File: src/rtl/pipe_pkg.sv
// Widths and control-bundle bit positions shared by every pipeline stage.
package pipe_pkg;
    localparam int RN_W_DEF   = 5;
    localparam int WORD_W     = 32;
    localparam int CTRL_W_DEF = 2;
    // Control bundle layout: {wreg, m2reg}
    localparam int WREG       = 1;
    localparam int M2REG      = 0;
endpackage

File: src/rtl/sat_counter.sv
// Saturating up-counter with synchronous clear; clear wins over increment.
module sat_counter #(
    parameter int CNT_W = 16
) (
    input  logic             clock,
    input  logic             resetn,
    input  logic             inc,
    input  logic             clr,
    output logic [CNT_W-1:0] value
);
    logic [CNT_W-1:0] value_reg;
    logic [CNT_W-1:0] value_next;

    always_comb begin
        value_next = value_reg;
        if (clr) begin
            value_next = '0;
        end else if (inc && (value_reg != {CNT_W{1'b1}})) begin
            value_next = value_reg + 1'b1;
        end
    end

    always_ff @(posedge clock or negedge resetn) begin
        if (!resetn) begin
            value_reg <= '0;
        end else begin
            value_reg <= value_next;
        end
    end

    assign value = value_reg;
endmodule

File: src/rtl/pipe_skid_stage.sv
// Pipeline stage register with valid/ready handshake, 2-entry skid buffer,
// bubble-inserting flush and a saturating back-pressure counter.
module pipe_skid_stage
    import pipe_pkg::*;
#(
    parameter int CTRL_W = CTRL_W_DEF,
    parameter int DATA_W = 2 * WORD_W,
    parameter int RN_W   = RN_W_DEF,
    parameter int CNT_W  = 16
) (
    input  logic              clock,
    input  logic              resetn,
    input  logic              in_valid,
    output logic              in_ready,
    input  logic [CTRL_W-1:0] in_ctrl,
    input  logic [DATA_W-1:0] in_data,
    input  logic [RN_W-1:0]   in_rn,
    output logic              out_valid,
    input  logic              out_ready,
    output logic [CTRL_W-1:0] out_ctrl,
    output logic [DATA_W-1:0] out_data,
    output logic [RN_W-1:0]   out_rn,
    input  logic              flush,
    input  logic              cnt_clr,
    output logic [CNT_W-1:0]  stall_cnt
);
    logic              main_valid_reg, main_valid_next;
    logic [CTRL_W-1:0] main_ctrl_reg,  main_ctrl_next;
    logic [DATA_W-1:0] main_data_reg,  main_data_next;
    logic [RN_W-1:0]   main_rn_reg,    main_rn_next;
    logic              skid_valid_reg, skid_valid_next;
    logic [CTRL_W-1:0] skid_ctrl_reg,  skid_ctrl_next;
    logic [DATA_W-1:0] skid_data_reg,  skid_data_next;
    logic [RN_W-1:0]   skid_rn_reg,    skid_rn_next;
    logic              in_ready_reg;

    logic accept;
    logic emit;

    assign accept = in_valid && in_ready_reg;
    assign emit   = main_valid_reg && out_ready;

    always_comb begin
        main_valid_next = main_valid_reg;
        main_ctrl_next  = main_ctrl_reg;
        main_data_next  = main_data_reg;
        main_rn_next    = main_rn_reg;
        skid_valid_next = skid_valid_reg;
        skid_ctrl_next  = skid_ctrl_reg;
        skid_data_next  = skid_data_reg;
        skid_rn_next    = skid_rn_reg;

        if (flush) begin
            // Payload is kept; only valid and the write-enable-class ctrl are killed.
            main_valid_next = 1'b0;
            main_ctrl_next  = '0;
            skid_valid_next = 1'b0;
            skid_ctrl_next  = '0;
        end else if (!main_valid_reg || emit) begin
            if (skid_valid_reg) begin
                main_valid_next = 1'b1;
                main_ctrl_next  = skid_ctrl_reg;
                main_data_next  = skid_data_reg;
                main_rn_next    = skid_rn_reg;
                if (accept) begin
                    skid_ctrl_next = in_ctrl;
                    skid_data_next = in_data;
                    skid_rn_next   = in_rn;
                end else begin
                    skid_valid_next = 1'b0;
                    skid_ctrl_next  = '0;
                end
            end else if (accept) begin
                main_valid_next = 1'b1;
                main_ctrl_next  = in_ctrl;
                main_data_next  = in_data;
                main_rn_next    = in_rn;
            end else begin
                main_valid_next = 1'b0;
                main_ctrl_next  = '0;
            end
        end else if (accept) begin
            skid_valid_next = 1'b1;
            skid_ctrl_next  = in_ctrl;
            skid_data_next  = in_data;
            skid_rn_next    = in_rn;
        end
    end

    always_ff @(posedge clock or negedge resetn) begin
        if (!resetn) begin
            main_valid_reg <= 1'b0;
            main_ctrl_reg  <= '0;
            main_data_reg  <= '0;
            main_rn_reg    <= '0;
            skid_valid_reg <= 1'b0;
            skid_ctrl_reg  <= '0;
            skid_data_reg  <= '0;
            skid_rn_reg    <= '0;
            in_ready_reg   <= 1'b0;
        end else begin
            main_valid_reg <= main_valid_next;
            main_ctrl_reg  <= main_ctrl_next;
            main_data_reg  <= main_data_next;
            main_rn_reg    <= main_rn_next;
            skid_valid_reg <= skid_valid_next;
            skid_ctrl_reg  <= skid_ctrl_next;
            skid_data_reg  <= skid_data_next;
            skid_rn_reg    <= skid_rn_next;
            // Registered so out_ready never reaches in_ready combinationally.
            in_ready_reg   <= !skid_valid_next;
        end
    end

    sat_counter #(
        .CNT_W (CNT_W)
    ) u_stall_cnt (
        .clock  (clock),
        .resetn (resetn),
        .inc    (main_valid_reg && !out_ready && !flush),
        .clr    (cnt_clr),
        .value  (stall_cnt)
    );

    assign in_ready  = in_ready_reg;
    assign out_valid = main_valid_reg;
    assign out_ctrl  = main_ctrl_reg;
    assign out_data  = main_data_reg;
    assign out_rn    = main_rn_reg;
endmodule

File: config.mk
export PLATFORM = asap7
export DESIGN_NAME = pipe_skid_stage
export DESIGN_NICKNAME = d
export VERILOG_FILES = /design/src/rtl/pipe_pkg.sv /design/src/rtl/sat_counter.sv /design/src/rtl/pipe_skid_stage.sv
export SDC_FILE = /design/constraint.sdc
export NUM_CORES = 1
export LEC_CHECK = 0
export CORE_MARGIN = 1
export CORE_UTILIZATION = 37
export CORNER = WC
export CTS_CLUSTER_DIAMETER = 8
export CTS_CLUSTER_SIZE = 8
export DETAILED_ROUTE_END_ITERATION = 10
export DONT_BUFFER_PORTS = 1
export HOLD_SLACK_MARGIN = 12.0
export SYNTH_ARGS = -nofsm -noshare
export SYNTH_HDL_FRONTEND = slang
export SYNTH_SLANG_ARGS = --single-unit
File: constraint.sdc
# times in ps, capacitances in fF
create_clock -name clock -period 1370 [get_ports clock]
set_input_delay 137 -clock clock [delete_from_list [all_inputs] [get_ports clock]]
set_output_delay 137 -clock clock [all_outputs]
set_load 2 [all_outputs]
==> results.yml, run 1 <==
floorplan:
  fp.coreArea_um2: 309
  std_cell_rows: 65
  dieWidth_um: 19.6
  pin_count: 166
  initial_core_util: 0.372
  die-area_um2: 385
  die_h_um: 19.6
sta:
  slew_headroom: 0.0843
  layout_min_cycle_time_ps: 696
  fmax_mhz: 1440
  rsz0062_at_grt: "false"
  setup_viol: 0
  worst-slew-pin-transition_ps: 293
  fin_setup_tns_ps: 0
  hold_ws_ps: 22.4
  period_share: 0.508
  finalMaxSlewViolations: 0
  skew_ps: 8.61
  timing_hold_violations_final: 0
route:
  dr.pass1.iters: 4
  drt-m2-wl_um: 934
  ant_nets: 0
  drt_iter0_drc: 145
  wl_m3_um: 1060
  wl_m4_um: 249
  viasPerCell: 6.57
  wirelength_um: 2350
  vias: 7537
  routedWlPerCell_um: 2.05
  drc: 0
synth:
  async_reset_ff_frac: 1.00
  synth_top_cell_area_share: 0.531
  synth_area_per_cell_um2: 0.144
  ys_ff_latch: 161
  yosysWarnings: 1
  synth_area_leader_cell: "DFFASRHQNx1"
  synthCells: 800
  ys_seq_area_frac: 0.531
  synth_area_um2: 115
  ys_types: 32
  postSynth.topFlopCell: "DFFASRHQNx1"
  ys_top_cells_by_area: "DFFASRHQNx1, NOR2x1, AO21x1"
final_layout:
  layout.nets: 1081
  area_growth_pct: 15.9
  diodes: 0
  layout-drive-gt1-share: 0.277
clocking:
  cts-buffers-inserted: 17
  cts_tree: "done"
  cts_root_buf: "BUFx4"
  h-tree-depth: 4
  clock_latency_ps: 125
  clockBufferDepth: 2
  clk_pin_slew_ps: 24
  ctsHoldBuffers: 48
  clkSinkCount: 161
  postCtsSetupRepairBufs: 0
place:
  port_buffers: 0
  finalWeightedCongestion: 0.544
  hpwl_um: 1460
worst_setup_path:
  arrival_ps: 789
  worstPathMaxFanout: 95
  critPathLaunchType: "flop"
  end_kind: "flop"
  worstSetupPathType: "reg -> reg"
  cp_data_required_time_ps: 1463
power_and_ir_drop:
  power_density_nw_per_um2: 2360
  p_leak_nw: 1210
  ir_drop_v: 0.000835
outcome:
  status: "finished clean"
run:
  drv_cap: 0
global_routing:
  grtUsageTotal: 0.0729
  grt_pass1_vias: 6683
  grt_pass1_wl_um: 3560
  grt-ovfl-total: 0
  grt_max_degree: 162
worst_hold_path:
  min-delay-path-class: "in -> reg"
## where the power goes
part	switching, W	internal [W]
logic	0.0000364	0.0000371
registers	0.0000167	0.000131
clock network	0.0000436	0.0000489
total	0.0000966	0.000217
## path summary, 6_finish.rpt
| path | endpoint | startpoint | cells past startpoint | slack, ps |
|---|---|---|---|---|
| setup reg to reg | skid_data_reg[18]$_DFFE_PN0P_ | skid_valid_reg$_DFF_PN0_ | 7 | 674 |
| min in group asynchronous | out_data[49]$_DFFE_PN0P_ | resetn | 2 | 43 |
| hold / removal | skid_ctrl_reg[1]$_DFFE_PN0P_ | flush | 2 | 22 |
| max in group asynchronous | u_stall_cnt.value[9]$_DFFE_PN0P_ | resetn | 3 | 1176 |
| hold reg to reg | skid_ctrl_reg[1]$_DFFE_PN0P_ | skid_ctrl_reg[1]$_DFFE_PN0P_ | 1 | 83 |
| setup / recovery | skid_data_reg[18]$_DFFE_PN0P_ | skid_valid_reg$_DFF_PN0_ | 7 | 674 |
## critical path, cell delays in order, from the launching register on
cell and delay, ps:
DFFASRHQNx1 81, BUFx3 106, BUFx6f 120, AND2x2 71, NOR3x1 31, BUFx5 107, NOR2x1 34, AO21x1 33
## Yosys cell counts, types with 2 or more instances
cell type and n:
AND2x2 4, AND3x1 3, AO21x1 141, AOI211x1 3
BUFx2 53, BUFx6f 2, DFFASRHQNx1 161, INVx1 94
NAND2x1 2, NOR2x1 144, NOR3x1 3, OA211x2 9
OA21x2 70, OAI21x1 11, OR2x2 74, OR3x1 2
OR4x1 6, OR4x2 2, XNOR2x2 3
## layer usage
layer,vias up,track usage,share of wire
M1,2797,-,-
M2,4210,0.167,0.40
M3,427,0.138,0.45
M4,103,0.0323,0.11
M5,0,0.0227,0.043
M6,0,0,0
M7,-,0,0
## cell type report
class	instances	area, µm²
Inverter	94	4.11
Clock buffer	21	3.89
Sequential cell	161	61.0
Fill cell	1573	176
Multi-Input combinational cell	487	45.5
Clock inverter	11	0.977
Timing Repair Buffer	82	6.95
Tap cell	130	3.79
Tie cell	161	7.04
## kinds of logic (layout without fill, tap and decap cells)
logic type / after synthesis / count (layout) / synth area share
buf+inv: 151 / 208 / 0.0737
other cells: 1 / 161 / 0.000380
fa+ha+maj: 1 / 1 / 0.00114
compound gates: 238 / 238 / 0.199
simple gates: 245 / 245 / 0.191
xor+xnor: 3 / 3 / 0.00418
flops: 161 / 161 / 0.531
## placed cells by master, fill, tap and decap left out, types with 2 or more instances in the layout
cell,instances
BUFx2,77
BUFx24,2
OR3x1,2
BUFx10,17
AND2x2,4
OR2x2,74
OAI21x1,11
NOR2x1,144
AO21x1,141
OR4x2,2
AND3x1,3
XNOR2x2,3
OA21x2,70
BUFx8,2
BUFx3,2
INVx4,2
NAND2x1,2
OA211x2,9
INVx6,2
DFFASRHQNx1,161
AOI211x1,3
OR4x1,6
INVx3,5
INVx1,94
NOR3x1,3
INVx5,2
TIEHIx1,161
## stage by stage
stage,std cells,area (µm²),util,total power (W),worst slack (ps)
floorplan,960,122,-,0.000212,861
global placement,1040,122,0.395,0.000218,693
detailed placement,1040,122,0.395,0.000219,682
CTS,1120,131,0.423,0.000316,678
global route,1147,133,0.431,0.000327,635
finish,1147,133,0.431,0.000315,674
Power figures use the tool's default switching activity.
==> inputs of run 2 (changes only) <==
clock period = 670 ps   (was 1370 ps; I/O delays follow)
==> results.yml, run 2 (synthesis results as in run 1) <==
worst_setup_path:
  cp_common_cell: "OAI21x1"
  worstSetupPathType: "reg -> reg"
  end_kind: "flop"
  cpPeakStageDelay_ps: 111
  cp_data_required_time_ps: 783
  arrival_ps: 632
  slowest_stage: "DFFASRHQNx1"
  critPathLaunchType: "flop"
  path_cells: "OR4x1 -> OR5x1 -> OAI21x1 -> BUFx2 -> OAI21x1 -> OA211x2"
  worstPathMaxFanout: 11
power_and_ir_drop:
  p_sw_w: 0.000214
  p_seq_frac: 0.436
  ir_drop_v: 0.00177
  pwr-share-comb: 0.279
  clkPwrFrac: 0.285
  power_density_nw_per_um2: 4750
  p_leak_nw: 1390
  sw_frac_of_total: 0.308
  internal_power_w: 0.000478
place:
  place_area_um2: 122
  hpwl_um: 1480
  placed_cells: 1043
  port_buffers: 0
  finalWeightedCongestion: 0.541
final_layout:
  layout.nets: 1243
  finish.utilization: 0.472
  layout-drive-gt1-share: 0.377
  mostFrequentLayoutCell: "BUFx2"
  stdcell_area_um2: 146
  area_growth_pct: 26.9
  instances_no_fill: 1309
  diodes: 0
  layout_common_cells: "BUFx2, DFFASRHQNx1, TIEHIx1"
floorplan:
  fp.coreArea_um2: 309
  initial_core_util: 0.372
  std_cell_rows: 65
  die_h_um: 19.6
  die-area_um2: 385
  dieWidth_um: 19.6
  pin_count: 166
route:
  wirelength_um: 2370
  drt_iter0_drc: 151
  dr.pass1.iters: 4
  viasPerCell: 6.26
  vias: 8193
  drc: 0
  routedWlPerCell_um: 1.81
  ant_nets: 0
clocking:
  cts_root_buf: "BUFx4"
  clock_latency_ps: 126
  h-tree-depth: 4
  clkSinkCount: 161
  clockBufferDepth: 2
  cts-buffers-inserted: 17
  clk_pin_slew_ps: 27
  cts_tree: "done"
global_routing:
  grt-ovfl-total: 0
  grt_max_degree: 162
  grt_pass1_vias: 7704
  grt_pass1_wl_um: 3790
  grtUsageTotal: 0.0759
sta:
  finalMaxSlewViolations: 0
  period_share: 0.775
  slew_headroom: 0.141
  rsz0062_at_grt: "false"
  skew_ps: 8.65
  timing_hold_violations_final: 0
  fmax_mhz: 1920
  layout_min_cycle_time_ps: 519
  setup_viol: 0
  hold_ws_ps: 19.5
  fin_setup_tns_ps: 0
  worst-slew-pin-transition_ps: 275
worst_hold_path:
  min-delay-path-class: "in -> async"
run:
  drv_cap: 0
outcome:
  status: "finished clean"
## run 2: what timing repair did
| item | CTS | global route |
|---|---|---|
| endpoints found under the hold margin | 313 | 62 |
| endpoints found under the setup margin | 0 | 0 |
| setup buffers | 0 | 0 |
| hold buffers | 216 | 16 |
## run 2: area by class of cell
type                            instances  area [µm²]
Clock buffer                           20        3.92
Clock inverter                         12        1.62
Fill cell                            1579         163
Inverter                               94        4.11
Multi-Input combinational cell        487        45.5
Sequential cell                       161        61.0
Tap cell                              130        3.79
Tie cell                              161        7.04
Timing Repair Buffer                  244        18.9
## run 2: worst paths after layout
kind | start | to | slack, ps | cells after the start
max | u_stall_cnt.value[11]$_DFFE_PN0P_ | u_stall_cnt.value[3]$_DFFE_PN0P_ | 151 | 6
min | resetn | skid_data_reg[42]$_DFFE_PN0P_ | 19 | 4
max reg2reg | u_stall_cnt.value[11]$_DFFE_PN0P_ | u_stall_cnt.value[3]$_DFFE_PN0P_ | 151 | 6
min reg2reg | skid_ctrl_reg[1]$_DFFE_PN0P_ | skid_ctrl_reg[1]$_DFFE_PN0P_ | 82 | 1
max in group asynchronous | resetn | out_data[55]$_DFFE_PN0P_ | 387 | 6
min in group clock | out_ready | out_valid$_DFFE_PN0P_ | 24 | 4
## run 2: through the flow
stage | worst slack, ps | total power (W)
2_1_floorplan | 161 | 0.000433
4_1_cts | 155 | 0.000696
6_report | 151 | 0.000693
3_5_place_dp | 157 | 0.000446
5_1_grt | 136 | 0.000718
3_3_place_gp | 164 | 0.000444
## run 2: critical path, delay by kind of cell, from the launching register on
family	cells	cell delay (ps)
AOI/OAI and AO/OA	3	143
buffers and inverters	1	78
DFF	1	111
and+or+nand+nor	2	174
## run 2: power by group through the flow
stage,Sequential [W],Combinational (W),Clock [W]
2_1_floorplan,0.000304,0.000129,0
6_report,0.000302,0.000193,0.000197
5_1_grt,0.000305,0.000205,0.000208
4_1_cts,0.000303,0.000191,0.000202
3_5_place_dp,0.000307,0.000140,0
3_3_place_gp,0.000306,0.000138,0
## run 2: routing by layer
metal / vias to the layer above / GRT usage / routed length [µm]
M3: 440 / 0.150 / 1110
M6: 0 / 0 / 0
M4: 96 / 0.0294 / 247
M5: 0 / 0.0188 / 75
M2: 4536 / 0.174 / 932
M7: - / 0 / 0
M1: 3121 / - / -
==> inputs of run 3 (changes only) <==
clock period = 540 ps   (was 670 ps; I/O delays follow)
==> results.yml, run 3 (synthesis results as in run 1) <==
route:
  dr.pass1.iters: 3
  drc: 0
  vias: 8523
  routedWlPerCell_um: 1.81
  viasPerCell: 6.14
  wirelength_um: 2510
  drt_iter0_drc: 152
  ant_nets: 0
global_routing:
  grt-ovfl-total: 0
  grt_max_degree: 162
  grt_pass1_vias: 7726
  grt_pass1_wl_um: 3900
  grtUsageTotal: 0.0780
sta:
  worst_slack_ps: 32.1
  skew_ps: 8.23
  slew_headroom: 0.413
  timing_hold_violations_final: 0
  layout_min_cycle_time_ps: 508
  setup_viol: 0
  finalMaxSlewViolations: 0
  worst-slew-pin-transition_ps: 188
  fmax_mhz: 1970
  period_share: 0.941
  fin_setup_tns_ps: 0
  rsz0062_at_grt: "false"
place:
  hpwl_um: 1510
  post-place-ws_ps: 36.1
  port_buffers: 0
  finalWeightedCongestion: 0.540
  place_area_um2: 123
final_layout:
  area_growth_pct: 31.6
  layout-drive-gt1-share: 0.416
  layout_common_cells: "BUFx2, DFFASRHQNx1, TIEHIx1"
  diodes: 0
  mostFrequentLayoutCell: "BUFx2"
  layout.nets: 1325
  stdcell_area_um2: 151
worst_hold_path:
  min-delay-path-class: "in -> reg"
  min-delay-start: "in_ctrl[0]"
worst_setup_path:
  path_cells: "OR4x1 -> OR5x1 -> OAI21x1 -> BUFx2 -> OAI21x1 -> OA211x2"
  worstSetupPathType: "reg -> reg"
  slowest_stage: "DFFASRHQNx1"
  cp_common_cell: "OAI21x1"
  crit_family: "simple AND/OR/NAND/NOR gates"
  r2r-start: "u_stall_cnt.value[10]$_DFFE_PN0P_"
  cp-startpoint: "u_stall_cnt.value[10]$_DFFE_PN0P_"
  arrival_ps: 621
  critPathLaunchType: "flop"
  cp_data_required_time_ps: 653
  cpPeakStageDelay_ps: 101
  worstPathMaxFanout: 11
  crit_buf_inv: 1
  end_kind: "flop"
floorplan:
  initial_core_util: 0.372
  die_h_um: 19.6
  dieWidth_um: 19.6
  std_cell_rows: 65
  pin_count: 166
  fp.coreArea_um2: 309
  die-area_um2: 385
clocking:
  cts-buffers-inserted: 17
  clk_pin_slew_ps: 27
  clock_latency_ps: 126
  clockBufferDepth: 2
  h-tree-depth: 4
  cts_tree: "done"
  clkSinkCount: 161
  cts_root_buf: "BUFx4"
power_and_ir_drop:
  ir_drop_v: 0.00220
  power_density_nw_per_um2: 5680
  power_w: 0.000859
  p_leak_nw: 1470
outcome:
  status: "finished clean"
run:
  drv_cap: 0
-- run 3: cell types whose count changed in the layout (fill, tap and decap cells not counted), sizes merged --
| cell | change |
|---|---|
| BUF | +84 |
| CKINVDC | -2 |
| INV | -3 |
-- run 3: cell type report --
| class | count | area [µm²] |
|---|---|---|
| fillers | 1595 | 158 |
| multi-input cells | 487 | 45.5 |
| repair buffers | 326 | 25.0 |
| tie cells | 161 | 7.04 |
| inverters | 94 | 4.11 |
| clock inverters | 7 | 0.612 |
| clock buffers | 22 | 4.23 |
| flip-flops and latches | 161 | 61.0 |
| well taps | 130 | 3.79 |
-- run 3: routing by layer --
metal	wire [µm]	GRT usage	share of wire	vias up
M1	-	-	-	3282
M2	1010	0.186	0.40	4684
M3	1180	0.151	0.47	460
M4	236	0.0254	0.094	97
M5	85	0.0202	0.034	0
M6	0	0	0	0
M7	0	0	0	-
-- run 3: final timing paths --
| kind | to | slack, ps | cells past startpoint |
|---|---|---|---|
| max in group asynchronous | skid_data_reg[6]$_DFFE_PN0P_ | 352 | 6 |
| min in group asynchronous | skid_data_reg[39]$_DFFE_PN0P_ | 29 | 5 |
| setup / recovery | u_stall_cnt.value[1]$_DFFE_PN0P_ | 32 | 6 |
| hold reg to reg | skid_ctrl_reg[0]$_DFFE_PN0P_ | 108 | 2 |
| hold / removal | out_ctrl[0]$_DFFE_PN0P_ | 20 | 4 |
| setup reg to reg | u_stall_cnt.value[1]$_DFFE_PN0P_ | 32 | 6 |
-- run 3: per-stage QoR --
stage          hold WS [ps]  instances   util
2_1_floorplan          25.8        960      -
3_3_place_gp           30.0       1051  0.399
3_5_place_dp           30.1       1051  0.399
4_1_cts               -22.3       1297  0.466
5_1_grt                12.5       1388  0.490
6_report               20.3       1388  0.490
-- run 3: worst reg2reg max path, stage delays in order (launching register included) --
cell and delay, ps:
DFFASRHQNx1 101, OR4x1 82, OR5x1 91, OAI21x1 64
BUFx2 78, OAI21x1 23, OA211x2 57
-- run 3: where the power goes --
part / internal, W / switching [W] / total, W / leakage [nW]
clock network: 0.000131 / 0.000105 / 0.000236 / 96.4
logic: 0.000137 / 0.000110 / 0.000248 / 985
registers: 0.000333 / 0.0000417 / 0.000375 / 392
total: 0.000602 / 0.000256 / 0.000859 / 1470
-- run 3: timing repair --
item,in CTS,in global routing
endpoints found under the hold margin,313,132
hold buffers,217,89
setup endpoints to repair,0,0
setup buffers,0,0
